--- src/rtl/mod_butterfly_pipe.sv ---
// Two-stage modular add/sub/butterfly pipeline with ready/valid flow control.
// S1 captures raw sum/difference and transaction context; S2 applies the modular correction.
module mod_butterfly_pipe #(
  parameter int unsigned DATA_W = 16,
  parameter int unsigned CNT_W  = 16
) (
  input  logic              clk,
  input  logic              reset,
  input  logic              in_valid,
  output logic              in_ready,
  input  logic [1:0]        mode,
  input  logic [DATA_W-1:0] q,
  input  logic [DATA_W-1:0] a,
  input  logic [DATA_W-1:0] b,
  output logic              out_valid,
  input  logic              out_ready,
  output logic [DATA_W-1:0] out0,
  output logic [DATA_W-1:0] out1,
  output logic              out_err,
  output logic [CNT_W-1:0]  op_count
);

  localparam int unsigned EXT_W = DATA_W + 1;

  localparam logic [1:0] MODE_ADD  = 2'b00;
  localparam logic [1:0] MODE_SUB  = 2'b01;
  localparam logic [1:0] MODE_BFLY = 2'b10;
  localparam logic [1:0] MODE_PASS = 2'b11;

  typedef struct packed {
    logic [1:0]        mode;
    logic [DATA_W-1:0] q;
    logic [DATA_W-1:0] a;
    logic [DATA_W-1:0] b;
    logic [EXT_W-1:0]  sum;
    logic [EXT_W-1:0]  diff;
    logic              err;
  } s1_t;

  // Stage 1 registers
  logic s1_valid_q, s1_valid_d;
  s1_t  s1_q, s1_d;

  // Stage 2 (output) registers
  logic              out_valid_q, out_valid_d;
  logic [DATA_W-1:0] out0_q, out0_d;
  logic [DATA_W-1:0] out1_q, out1_d;
  logic              out_err_q, out_err_d;
  logic [CNT_W-1:0]  op_count_q, op_count_d;

  // Flow control
  logic s2_adv_c;
  logic s1_adv_c;
  logic consume_c;

  // Corrected arithmetic from S1 contents
  logic [EXT_W-1:0] add_ext_c;
  logic [EXT_W-1:0] sub_ext_c;
  logic [DATA_W-1:0] add_c;
  logic [DATA_W-1:0] sub_c;

  assign s2_adv_c  = !out_valid_q || out_ready;
  assign s1_adv_c  = !s1_valid_q || s2_adv_c;
  assign consume_c = out_valid_q && out_ready;
  assign in_ready  = s1_adv_c;

  assign out_valid = out_valid_q;
  assign out0      = out0_q;
  assign out1      = out1_q;
  assign out_err   = out_err_q;
  assign op_count  = op_count_q;

  // S1 next state: capture operands, raw sum/difference and the range flag
  always_comb begin
    s1_valid_d = s1_valid_q;
    s1_d       = s1_q;
    if (s1_adv_c) begin
      s1_valid_d = in_valid;
      if (in_valid) begin
        s1_d.mode = mode;
        s1_d.q    = q;
        s1_d.a    = a;
        s1_d.b    = b;
        s1_d.sum  = EXT_W'(a) + EXT_W'(b);
        s1_d.diff = EXT_W'(a) - EXT_W'(b);
        s1_d.err  = (mode != MODE_PASS) &&
                    ((q == '0) || (a >= q) || (b >= q));
      end
    end
  end

  // Modular correction; diff MSB is the sign of the DATA_W+1-bit difference
  always_comb begin
    add_ext_c = s1_q.sum;
    if (s1_q.sum >= EXT_W'(s1_q.q)) begin
      add_ext_c = s1_q.sum - EXT_W'(s1_q.q);
    end
    sub_ext_c = s1_q.diff;
    if (s1_q.diff[DATA_W]) begin
      sub_ext_c = s1_q.diff + EXT_W'(s1_q.q);
    end
    add_c = DATA_W'(add_ext_c);
    sub_c = DATA_W'(sub_ext_c);
  end

  // S2 next state: output mapping, held while the consumer stalls
  always_comb begin
    out_valid_d = out_valid_q;
    out0_d      = out0_q;
    out1_d      = out1_q;
    out_err_d   = out_err_q;
    if (s2_adv_c) begin
      out_valid_d = s1_valid_q;
      if (s1_valid_q) begin
        out_err_d = s1_q.err;
        case (s1_q.mode)
          MODE_ADD: begin
            out0_d = add_c;
            out1_d = '0;
          end
          MODE_SUB: begin
            out0_d = sub_c;
            out1_d = '0;
          end
          MODE_BFLY: begin
            out0_d = add_c;
            out1_d = sub_c;
          end
          default: begin
            out0_d = s1_q.a;
            out1_d = s1_q.b;
          end
        endcase
      end
    end
  end

  // Completed-transaction counter, wraps naturally
  always_comb begin
    op_count_d = op_count_q;
    if (consume_c) begin
      op_count_d = op_count_q + CNT_W'(1);
    end
  end

  always_ff @(posedge clk or negedge reset) begin
    if (!reset) begin
      s1_valid_q  <= 1'b0;
      s1_q        <= '0;
      out_valid_q <= 1'b0;
      out0_q      <= '0;
      out1_q      <= '0;
      out_err_q   <= 1'b0;
      op_count_q  <= '0;
    end else begin
      s1_valid_q  <= s1_valid_d;
      s1_q        <= s1_d;
      out_valid_q <= out_valid_d;
      out0_q      <= out0_d;
      out1_q      <= out1_d;
      out_err_q   <= out_err_d;
      op_count_q  <= op_count_d;
    end
  end

endmodule

--- config.mk ---
export PLATFORM = ihp-sg13g2
export DESIGN_NAME = mod_butterfly_pipe
export DESIGN_NICKNAME = d
export VERILOG_FILES = /design/src/rtl/mod_butterfly_pipe.sv
export SDC_FILE = /design/constraint.sdc
export NUM_CORES = 1
export LEC_CHECK = 0
export BUFFER_PORTS_ARGS = -buffer_cell sg13g2_buf_2
export CORE_MARGIN = 22
export CORE_UTILIZATION = 60
export CTS_CLUSTER_DIAMETER = 80
export CTS_CLUSTER_SIZE = 7
export DETAILED_ROUTE_END_ITERATION = 8
export GPL_TIMING_DRIVEN = 0
export MAX_ROUTING_LAYER = Metal4
export PLACE_DENSITY = 0.93
export SETUP_SLACK_MARGIN = 0.2
export SYNTH_ARGS = -nofsm -noshare
export SYNTH_HDL_FRONTEND = slang
export SYNTH_SLANG_ARGS = --single-unit
--- constraint.sdc ---
create_clock -name clk -period 5.1 [get_ports clk]
set_input_delay 1.02 -clock clk [delete_from_list [all_inputs] [get_ports clk]]
set_output_delay 1.02 -clock clk [all_outputs]
set_load 0.005 [all_outputs]
# After elaboration in Yosys (flattened, before gate mapping)
# Cells that the tools add are included.
# W data, S select, Z words.
dict set report classes {
  addsub 5
  order_cmp 3
  eq_ne 3
  n_mux 4
  reduce_logical 14
}
# op count
set op_table {}
lappend op_table {{$pmux W16 S2} 2}
lappend op_table {{$ge A16 B16 Y1} 2}
lappend op_table {{$mux W16} 2}
lappend op_table {{$add A16 B16 Y17} 1}
lappend op_table {{$ge A17 B16 Y1} 1}
lappend op_table {{$sub A16 B16 Y17} 1}
lappend op_table {{$add A16 B1 Y16 const B} 1}
lappend op_table {{$add A16 B16 Y16} 1}
lappend op_table {{$logic_not A16 Y1} 1}
lappend op_table {{$sub A16 B16 Y16} 1}
lappend op_table {{$logic_or A1 B1 Y1} 4}
lappend op_table {{$reduce_and A2 Y1} 2}
lappend op_table {{$reduce_or A2 Y1} 2}
lappend op_table {{$eq A2 B1 Y1 const B} 1}
lappend op_table {{$eq A2 B2 Y1 const B} 1}
lappend op_table {{$logic_and A1 B1 Y1} 2}
lappend op_table {{$logic_not A1 Y1} 2}
lappend op_table {{$logic_not A2 Y1} 1}
lappend op_table {{$ne A2 B2 Y1 const B} 1}
dict set report totals {
  register_bits 136
  input_bits 54
  output_inout_bits 51
  elab_cells 42
}

# Longest topological paths before layout
# Gate-level depths: netlist of the first run.
dict set report logic_depth {
  ltp_word 4
  mapped_depth 14
  ltp_nobuf 12
}

# Least setup slack after synthesis of the first run
# Ideal clock, no wire load.
dict set report synth_path {
  path_kind {input port to flip-flop}
  start {in b[0]}
  end {reg s1_q[16] (netlist name)}
  arrival_ns 2.652
  setup_slack_ns 2.322
  cell_stages 14
  n_path_buf 2
  cell_sequence {buf_8 -> nor2b_2 -> a221oi_1 -> o21ai_1 -> a21oi_2 -> or4_1 -> buf_2 -> a221oi_1 -> nor4_2 -> nand3_1 -> nand3_1 -> a221oi_1 -> a21o_1 -> nand3_1}
}
dict set report synth_between {
  elab_chain_len 1
}
# element line_no
set synth_rtl {}
lappend synth_rtl {{from (decl)} 14} ;# input logic [DATA_W-1:0] b,
lappend synth_rtl {{$sub A16 B16 Y17} 85} ;# s1_d.diff = EXT_W'(a) - EXT_W'(b);
lappend synth_rtl {{to (signal assigned)} 149} ;# s1_q <= '0;
lappend synth_rtl {{to (signal assigned)} 157} ;# s1_q <= s1_d;
lappend synth_rtl {{to (decl)} 42} ;# s1_t s1_q, s1_d;
# No other way between the ends.
# A chain may end at the register's enable or synchronous reset.

# Final worst setup path of the first run
dict set report layout_path {
  start {in a[2]}
  end {reg s1_q[17] (netlist name)}
}
dict set report layout_between {
  elab_chain_len 1
}
# element line_no
set layout_rtl {}
lappend layout_rtl {{from (decl)} 13} ;# input logic [DATA_W-1:0] a,
lappend layout_rtl {{$sub A16 B16 Y17} 85}
# No other way between the ends.

==> results of run 1 <==
-- path summary, 6_finish.rpt --
kind,from,endpoint,slack (ns)
hold / removal,op_count[15],op_count[15],0.29
hold reg to reg,op_count[15],op_count[15],0.29
setup reg to reg,s1_q[71],out0[8],2.41
setup / recovery,a[2],s1_q[17],2.19
min in group asynchronous,reset,out1[4],1.04
max in group asynchronous,reset,s1_q[6],3.14
-- metal layers --
layer | vias up | track usage
Metal3 | 849 | 0.193
Metal4 | 0 | 0.0138
Metal5 | - | -
Metal1 | 4435 | -
Metal2 | 4608 | 0.342
-- metrics by stage --
step                      utilization  setup WS, ns  power (mW)
after detailed placement        0.659          1.95        2.85
final                           0.716          2.19        4.27
after global placement          0.641          2.02        2.78
after floorplan                     -          2.32        2.50
after global routing            0.716          2.01        4.41
after CTS                       0.716          2.23        4.23
-- flip-flops by register name, indices dropped and copies added, names as in the netlist --
name and cells:
out1 16, s1_q 84, out_valid 1, out0 16
s1_valid_q 1, out_err 1, op_count 16
-- cells by family (layout without fill, tap and decap cells) --
| logic type | Yosys count | count (layout) | synth area share |
|---|---|---|---|
| simple gates | 445 | 445 | 0.224 |
| buf+inv | 156 | 355 | 0.0769 |
| flops | 135 | 135 | 0.398 |
| xor+xnor | 113 | 113 | 0.0987 |
| compound gates | 288 | 288 | 0.171 |
| mux | 28 | 28 | 0.0307 |
-- power breakdown --
part | internal, mW | total (mW) | switching [mW]
registers | 1.73 | 1.86 | 0.132
logic | 0.449 | 1.05 | 0.606
clock network | 0.934 | 1.36 | 0.423
total | 3.11 | 4.27 | 1.16
-- layout make-up --
cell class	instances	share of cell area
Inverter	56	0.0158
Sequential cell	135	0.342
Timing Repair Buffer	143	0.0608
Buffer	100	0.0503
Clock buffer	49	0.0778
Multi-Input combinational cell	874	0.451
Clock inverter	7	0.00197
-- synthesized netlist by cell type --
cell and count:
a21o_1 15, nor4_2 2, nor2_1 89, and2_1 22
inv_1 56, buf_4 2, nand2_1 167, a221oi_1 22
mux2_1 27, a21o_2 1, nor2b_2 1, dfrbpq_1 135
mux2_2 1, a21oi_2 1, nand3_1 36, or3_1 2
nor2b_1 24, a22oi_1 29, o21ai_1 157, nor4_1 9
buf_2 14, or2_1 6, xnor2_1 77, a21oi_1 63
nor3_1 22, or4_1 3, buf_1 74, buf_8 8
and3_1 5, nand4_1 14, or4_2 1, buf_16 2
nand3b_1 10, nand2b_1 32, xor2_1 36
-- worst max-delay path, stage by stage --
cell	delay (ns)
buf_2	0.08
inv_1	0.12
a221oi_1	0.17
o21ai_1	0.17
a21oi_2	0.12
or4_1	0.17
buf_2	0.11
a221oi_1	0.19
nor4_2	0.09
nand3_1	0.07
nand3_1	0.12
a221oi_1	0.40
a221oi_1	0.19
nor2_1	0.12
==> results.md, run 1 <==
* Drt pass-1 iters at 5
* Width of the die at 210 um
* CP startpoint kind: input port
* Area Overhead vs Synth at 16.4%
* Die area at 0.0443 mm^2
* Num CTS Buffers at 49
* Relative slew slack at 0.827
* Total gr overflow at 0
* Wirelength per Cell at 32.9 um
* Share of the synthesized area in the top cell type at 0.398
* Metal3 wire len at 18.9 mm
* Critical Path RT at 5.33 ns
* Maximum vdd drop at 2.93 mV
* Global-route wire length before repair at 67.3 mm
* Core Area at 0.0270 mm^2
* Fill cells at 1,144
* H-tree levels at 5
* Hold-fix buffers, CTS at 0
* Avg Cell Area, Syn at 14.3 um^2
* HP Class: register to register
* Max-fanout violation count at 1
* Metal4 wire len at 5.40 mm
* Initial DRC Count at 1,103
* FF-to-FF path depth at 16
* Yosys cell types at 35
* Vias in the first global route at 9,087
* Initial Util at 0.616
* Final antenna-violating net count at 0
* ANT cells at 0
* Max_cap viols at 0
* Hold depth at 1
* Cell count after synthesis at 1,165
* Commonest non-fill, non-tap cell in the layout: nand2_1
* CP Max Fanout at 6
* CTS tree: done
* Fin crit share at 0.570
* WL Metal2 at 20.6 mm
* Cells after DPL at 1,308
* Critical path type: input port to register
* RSZ-0062 raised after global routing: false
* Row count at 43
* Tap Count at 0
* Sequential area share after synthesis at 0.398
* Final non-filler cell total at 1,364
* Most frequent cells in the layout: nand2_1 (167), o21ai_1 (157), buf_1 (141)
* Slew @ Worst Pin at 0.434 ns
* Synth top area cells: dfrbpq_1 (40%), o21ai_1 (8.6%), nand2_1 (7.3%), xnor2_1 (6.7%), nor2_1 (3.9%)
* Final setup violation count at 0
* Clock sink count at 135
* Clk_skew at 0.00769 ns
* Clk buf depth at 3
* Post-route design area at 0.0193 mm^2
* DRC viols at 0
* Total Nets Final at 1,413
* Netlist Area Pre-Place at 0.0166 mm^2
* Reg clk slew, reported paths at 0.03 ns
* Highest metal used: Metal4
* Fin Hold WS at 0.287 ns
* CTS root buf: buf_8
* Syn Nets at 1,219
* Crit. End Element: register
* Cell area after placement at 0.0178 mm^2
* Overall Global Routing Usage at 0.184
* Run status: complete, but fails checks
* Pleak at 640 nW
* Vias at 9,892
* # Post-CTS Setup Buffers at 0
* Tmin final at 2.91 ns
* Worst EP arrival at 3.14 ns
* Sum Neg Setup Slack at 0 ns
* Area leader, netlist: dfrbpq_1
* Failing checks: max-fanout violations
* Detail Placement HPWL at 31.7 mm
* # resized after CTS at 0
* Final max-slew violation count at 0
* Share of layout cells above drive strength 1 at 0.116
* PwrDens at 221 mW/mm^2
* Largest net degree at the start of global routing at 17
* Register Area at 0.00661 mm^2
* Multi-input gate area at 0.00873 mm^2
* Boundary pin count at 105
* Routability cong. at 0.688
* Antenna violations before repair at 0
* Vias/cell at 7.25
* Final hold vios at 0
* Fmax at 344 MHz
* Drt total wl at 44.9 mm
* Die Span Y at 210 um
* YS warnings at 1
* Clk Latency, worst-skew pair at 0.38 ns
* PortBufs at 76
* Post-synthesis register bit count at 135
Note: power is estimated with default switching activity, not from simulation.
==> run 2: changes to the inputs <==
Clock period 5.1 ns to 2.9 ns, I/O delays scaled along.
==> results.md, run 2 (synthesized netlist as in run 1, its figures left out) <==
* Run status: complete, but fails checks
* Failing checks: max-fanout violations
* DP Worst Slack at 0.187 ns (-1.76 ns)
* Util after Layout at 0.718 (+0.00114)
* Hold EP: op_count[15]
* RSZ-0062 raised after global routing: true
* Worst hold start: op_count[15]
* Final antenna-violating net count at 0 (unchanged)
* Total Nets Final at 1,415 (+0.14%)
* Antenna violations before repair at 0 (unchanged)
* Critical Path RT at 3.15 ns (-2.18 ns)
* Internal at 5.48 mW (+76%)
* Routability cong. at 0.688 (unchanged)
* Hold depth at 1 (unchanged)
* Final WS setup at 0.301 ns (-1.89 ns)
* Sum Neg Setup Slack at 0 ns (unchanged)
* Vias in the first global route at 9,087 (unchanged)
* Worst flop-to-flop path endpoint: out0[15]
* Final max-slew violation count at 0 (unchanged)
* Final setup violation count at 0 (unchanged)
* Die area at 0.0443 mm^2 (unchanged)
* FF-to-FF path depth at 13 (-3)
* Fmax at 385 MHz
* Cell area after placement at 0.0178 mm^2 (unchanged)
* Crit. End Element: register
* Clk Latency, worst-skew pair at 0.37 ns (about the same)
* Row count at 43 (unchanged)
* Most frequent cells in the layout: nand2_1 (166), o21ai_1 (157), buf_1 (142)
* Metal4 GRT Util at 0.0138 (unchanged)
* Vias/cell at 7.23 (-0.24%)
* Largest net degree at the start of global routing at 17 (unchanged)
* Fin crit share at 0.896
* Critical path type: register to register
* CTS root buf: buf_8
* Boundary pin count at 105 (unchanged)
* CP startpoint kind: register
* Largest Register: s1_q
* Tmin final at 2.60 ns
* H-tree levels at 5 (unchanged)
* ANT cells at 0 (unchanged)
* Commonest non-fill, non-tap cell in the layout: nand2_1
* Pleak at 639 nW (-0.16%)
* Tap Count at 0 (unchanged)
* Post-route design area at 0.0194 mm^2 (+0.16%)
* Max_cap viols at 0 (unchanged)
* Overall Global Routing Usage at 0.184 (unchanged)
* Max-fanout violation count at 1 (unchanged)
* Worst EP arrival at 2.85 ns (-0.29 ns)
* PortBufs at 76 (unchanged)
* HP Class: register to register
* Worst r2r src: s1_q[18]
* Initial DRC Count at 1,091 (-1.1%)
* Largest register FFs at 84 (unchanged)
* Combinational group share of total power at 0.247 (about the same)
* Clk buf depth at 3 (unchanged)
* Clk_skew at 0.00730 ns (-0.000387 ns)
* Drt pass-1 iters at 5 (unchanged)
* Die Span Y at 210 um (unchanged)
* Core Area at 0.0270 mm^2 (unchanged)
* GRT busiest layer: Metal2
* Hold-fix buffers, CTS at 0 (unchanged)
* Area Overhead vs Synth at 16.5%
* Flop pwr share at 0.435 (about the same)
* Vias at 9,883 (-0.091%)
* CTS tree: done
* GR Metal3 Demand/Resource at 0.193 (unchanged)
* PwrDens at 389 mW/mm^2 (+76%)
* Switch Pwr at 2.05 mW (+77%)
* DRC viols at 0 (unchanged)
* CP Max Fanout at 7 (+1)
* Detail Placement HPWL at 31.7 mm (unchanged)
* Sw frac at 0.272 (+0.000611)
* Drt total wl at 44.9 mm (+0.20%)
* Slew @ Worst Pin at 0.444 ns (+0.00928 ns)
* Reg clk slew, reported paths at 0.03 ns (about the same)
* Maximum vdd drop at 5.15 mV (+76%)
* Initial Util at 0.616 (unchanged)
* Final hold vios at 0 (unchanged)
* Wirelength per Cell at 32.9 um (about the same)
* Width of the die at 210 um (unchanged)
* Clock sink count at 135 (unchanged)
* Share of layout cells above drive strength 1 at 0.118 (+0.00203)
* Global-route wire length before repair at 67.3 mm (unchanged)
* Metal2 Usage GRT at 0.342 (unchanged)
* Clock group share of total power at 0.318 (about the same)
* R2r setup slk at 0.30 ns (-2.11 ns)
* Relative slew slack at 0.823 (-0.00370)
* Num CTS Buffers at 49 (unchanged)
* Total gr overflow at 0 (unchanged)
==> run 2: cell types whose count changed in the layout (fill, tap and decap cells not counted), sizes merged <==
cell,previous run,this run
buf,292,294
==> run 2: metal layers <==
layer | routed length [um] | up-vias | share of wire
Metal5 | 0 | - | 0
Metal4 | 5510 | 0 | 0.12
Metal3 | 18900 | 878 | 0.42
Metal2 | 20500 | 4572 | 0.46
Metal1 | - | 4433 | -
==> run 2: through the flow <==
step / std cells / power, mW / hold slack, ns
global placement: 1241 / 4.88 / 0.270
detailed placement: 1308 / 5.01 / 0.276
CTS: 1364 / 7.45 / 0.288
global route: 1366 / 7.77 / 0.301
floorplan: 1165 / 4.40 / 0.260
finish: 1366 / 7.53 / 0.287
==> run 2: worst max-delay path, cell delays in order, from the launching register on <==
cell and delay (ns):
dfrbpq_1 0.22, buf_16 0.10, a21o_2 0.11, a221oi_1 0.11
o21ai_1 0.26, a22oi_1 0.25, nor4_1 0.38, nor4_1 0.18
nor4_2 0.22, or4_1 0.16, nand4_1 0.11, xor2_1 0.15
a221oi_1 0.17, a21oi_1 0.06
==> run 2: layout make-up <==
type / instances / area, um^2
buffer: 100 / 973
clock buffer: 49 / 1500
clock inverter: 7 / 38.1
fill: 1139 / 7630
inverter: 56 / 305
multi-input combinational: 874 / 8740
sequential: 135 / 6610
timing repair buffer: 145 / 1190
==> run 2: power groups by stage <==
stage | registers (mW) | logic (mW) | clock network [mW]
4_1_cts | 3.27 | 1.81 | 2.36
2_1_floorplan | 3.20 | 1.20 | 0
6_report | 3.28 | 1.86 | 2.39
5_1_grt | 3.30 | 2.01 | 2.46
3_3_place_gp | 3.26 | 1.62 | 0
3_5_place_dp | 3.27 | 1.74 | 0
==> run 2: worst max-delay path by stage <==
stage / end / slack, ns / from / cells past startpoint
floorplan: s1_q[16] / 0.56 / b[0] / 14
global placement: s1_q[15] / 0.26 / a[2] / 14
detailed placement: s1_q[16] / 0.19 / a[0] / 14
CTS: out0[3] / 0.29 / s1_q[71] / 16
global route: out0[15] / 0.19 / s1_q[18] / 13
finish: out0[15] / 0.30 / s1_q[18] / 13
==> run 2: repair_timing <==
item                                    CTS  global route
setup buffers                             0             2
endpoints found under the setup margin    0            10
resized for setup                         0             2
hold endpoints to repair                  0             0
==> run 3: changes to the inputs <==
Settings changed: CAP_MARGIN from default to 20, RECOVER_POWER from default to 100.
==> results.md, run 3 (synthesized netlist as in run 1, its figures left out) <==
* Vias in the first global route at 9,087 (unchanged)
* R2r setup slk at 0.24 ns (-0.06 ns)
* Area Overhead vs Synth at 15.8%
* Fill cells at 1,176 (+3.2%)
* Overall Global Routing Usage at 0.184 (unchanged)
* DP Worst Slack at 0.187 ns (unchanged)
* Final non-filler cell total at 1,366 (unchanged)
* Largest register FFs at 84 (unchanged)
* Antenna violations before repair at 0 (unchanged)
* Global-route wire length before repair at 67.3 mm (unchanged)
* PwrDens at 389 mW/mm^2 (about the same)
* CP top delay family: simple AND/OR/NAND/NOR gates
* Final max-slew violation count at 0 (unchanged)
* Vias at 9,939 (+0.57%)
* Slew @ Worst Pin at 0.437 ns (-0.00679 ns)
* Die area at 0.0443 mm^2 (unchanged)
* Worst flop-to-flop path endpoint: out0[14]
* Routability cong. at 0.688 (unchanged)
* Clk_skew at 0.00920 ns (+0.00190 ns)
* Detail Placement HPWL at 31.7 mm (unchanged)
* WL Metal2 at 20.0 mm (-2.7%)
* Total gr overflow at 0 (unchanged)
* Boundary pin count at 105 (unchanged)
* Reg clk slew, reported paths at 0.03 ns (about the same)
* Util after Layout at 0.713 (-0.00444)
* Width of the die at 210 um (unchanged)
* Clock sink count at 135 (unchanged)
* Initial DRC Count at 1,045 (-4.2%)
* Pwr Total at 7.48 mW (-0.69%)
* Metal4 wire len at 5.98 mm (+8.6%)
* Wirelength per Cell at 32.8 um (-0.32%)
* Tmin final at 2.66 ns (+0.0560 ns)
* Fmax at 377 MHz (-2.1%)
* Largest Register: s1_q
* Relative slew slack at 0.826 (+0.00271)
* Post-route design area at 0.0192 mm^2 (-0.62%)
* Worst Path Buf+Inv at 5 (+4)
* Total Nets Final at 1,415 (unchanged)
* Crit path largest cell delay at 0.21 ns (-0.17 ns)
* Drt total wl at 44.8 mm (-0.32%)
* PortBufs at 76 (unchanged)
* Worst r2r src: s1_q[71]
* ANT cells at 0 (unchanged)
* Fin Hold WS at 0.285 ns (-0.00198 ns)
* Worst hold start: op_count[15]
* Sum Neg Setup Slack at 0 ns (unchanged)
* CP max-delay cell: nand4_1
* H-tree levels at 5 (unchanged)
* CTS tree: done
* DRC viols at 0 (unchanged)
* Maximum vdd drop at 4.49 mV (-13%)
* Initial Util at 0.616 (unchanged)
* Max_cap viols at 0 (unchanged)
* Crit. End Element: register
* FF-to-FF path depth at 17 (+4)
* Critical Path RT at 3.15 ns (about the same)
* Run status: complete, but fails checks
* HP Class: register to register
* Die Span Y at 210 um (unchanged)
* Failing checks: max-fanout violations
* Vias/cell at 7.28 (+0.57%)
* RSZ-0062 raised after global routing: true
* Final WS setup at 0.245 ns (-0.0560 ns)
* Final hold vios at 0 (unchanged)
* Clk buf depth at 3 (unchanged)
* Pleak at 636 nW (-0.38%)
* Core Area at 0.0270 mm^2 (unchanged)
* Final antenna-violating net count at 0 (unchanged)
* Cells after DPL at 1,308 (unchanged)
* CP startpoint kind: register
* Share of layout cells above drive strength 1 at 0.0739 (-0.0439)
* Critical path type: register to register
* Row count at 43 (unchanged)
* Crit path top cell by count: buf_1
* Tap Count at 0 (unchanged)
* Max-fanout violation count at 1 (unchanged)
* Cell area after placement at 0.0178 mm^2 (unchanged)
* Hold-fix buffers, CTS at 0 (unchanged)
* Worst EP arrival at 2.91 ns (+0.06 ns)
* CTS root buf: buf_8
* Hold EP: op_count[15]
* Final setup violation count at 0 (unchanged)
* Commonest non-fill, non-tap cell in the layout: buf_1
* Metal3 wire len at 18.9 mm (-0.37%)
* CP Cell Sequence: buf_1 > buf_1 > nor2b_1 > a21oi_1 > nand3_1 > a21o_1 > nand4_1 > a21o_1 > nand4_1 > nand4_1 > buf_1 > nand2_1 > buf_2 > buf_1 > o21ai_1 > nand3_1 > a21o_1
* Num CTS Buffers at 49 (unchanged)
* Hold depth at 1 (unchanged)
* Largest net degree at the start of global routing at 17 (unchanged)
* Drt pass-1 iters at 5 (unchanged)
* Fin crit share at 0.916 (+0.0193)
* Most frequent cells in the layout: buf_1 (200), nand2_1 (167), o21ai_1 (157)
* Clk Latency, worst-skew pair at 0.37 ns (about the same)
* CP Max Fanout at 8 (+1)
==> run 3: changes by cell type in the layout (fill, tap and decap cells not counted) <==
cell and delta:
nand2_2 -1, nand2_1 +1, nor4_2 -1, buf_2 -58, buf_1 +58, nor4_1 +1
==> run 3: report_power, final <==
| part | switching (mW) | internal [mW] | total [mW] |
|---|---|---|---|
| clock network | 0.749 | 1.64 | 2.39 |
| logic | 1.06 | 0.749 | 1.81 |
| registers | 0.229 | 3.04 | 3.27 |
==> run 3: worst max-delay path by stage <==
stage                   from  endpoint  slack (ns)  depth (start not counted)
finish              s1_q[71]  out0[14]        0.24                         17
global route        s1_q[71]   out0[8]        0.12                         17
CTS                 s1_q[71]   out0[3]        0.29                         16
detailed placement      a[0]  s1_q[16]        0.19                         14
global placement        a[2]  s1_q[15]        0.26                         14
floorplan               b[0]  s1_q[16]        0.56                         14
==> run 3: layout make-up <==
cell class / count / area (um^2) / area share
Clock buffer: 49 / 1500 / 0.0781
Clock inverter: 7 / 38.1 / 0.00198
Sequential cell: 135 / 6610 / 0.344
Timing Repair Buffer: 145 / 1090 / 0.0568
Inverter: 56 / 305 / 0.0158
Multi-Input combinational cell: 874 / 8730 / 0.453
Buffer: 100 / 965 / 0.0501
==> run 3: routing by layer <==
layer   GRT usage  part of all wire  up-vias
Metal5          -                 0        -
Metal3      0.193              0.42      912
Metal4     0.0138              0.13        0
Metal1          -                 -     4429
Metal2      0.342              0.45     4598
==> run 3: what timing repair did <==
| item | 4_1_cts | 5_1_grt |
|---|---|---|
| endpoints found under the setup margin | 0 | 10 |
| resized for setup | 0 | 2 |
| hold endpoints to repair | 0 | 0 |
| setup buffers | 0 | 2 |
==> run 3: worst register-to-register path: stages (launching register included) <==
cell	delay (ns)
dfrbpq_1	0.19
buf_1	0.13
buf_1	0.17
nor2b_1	0.11
a21oi_1	0.15
nand3_1	0.12
a21o_1	0.16
nand4_1	0.08
a21o_1	0.17
nand4_1	0.21
nand4_1	0.08
buf_1	0.11
nand2_1	0.19
buf_2	0.16
buf_1	0.16
o21ai_1	0.14
nand3_1	0.11
a21o_1	0.12
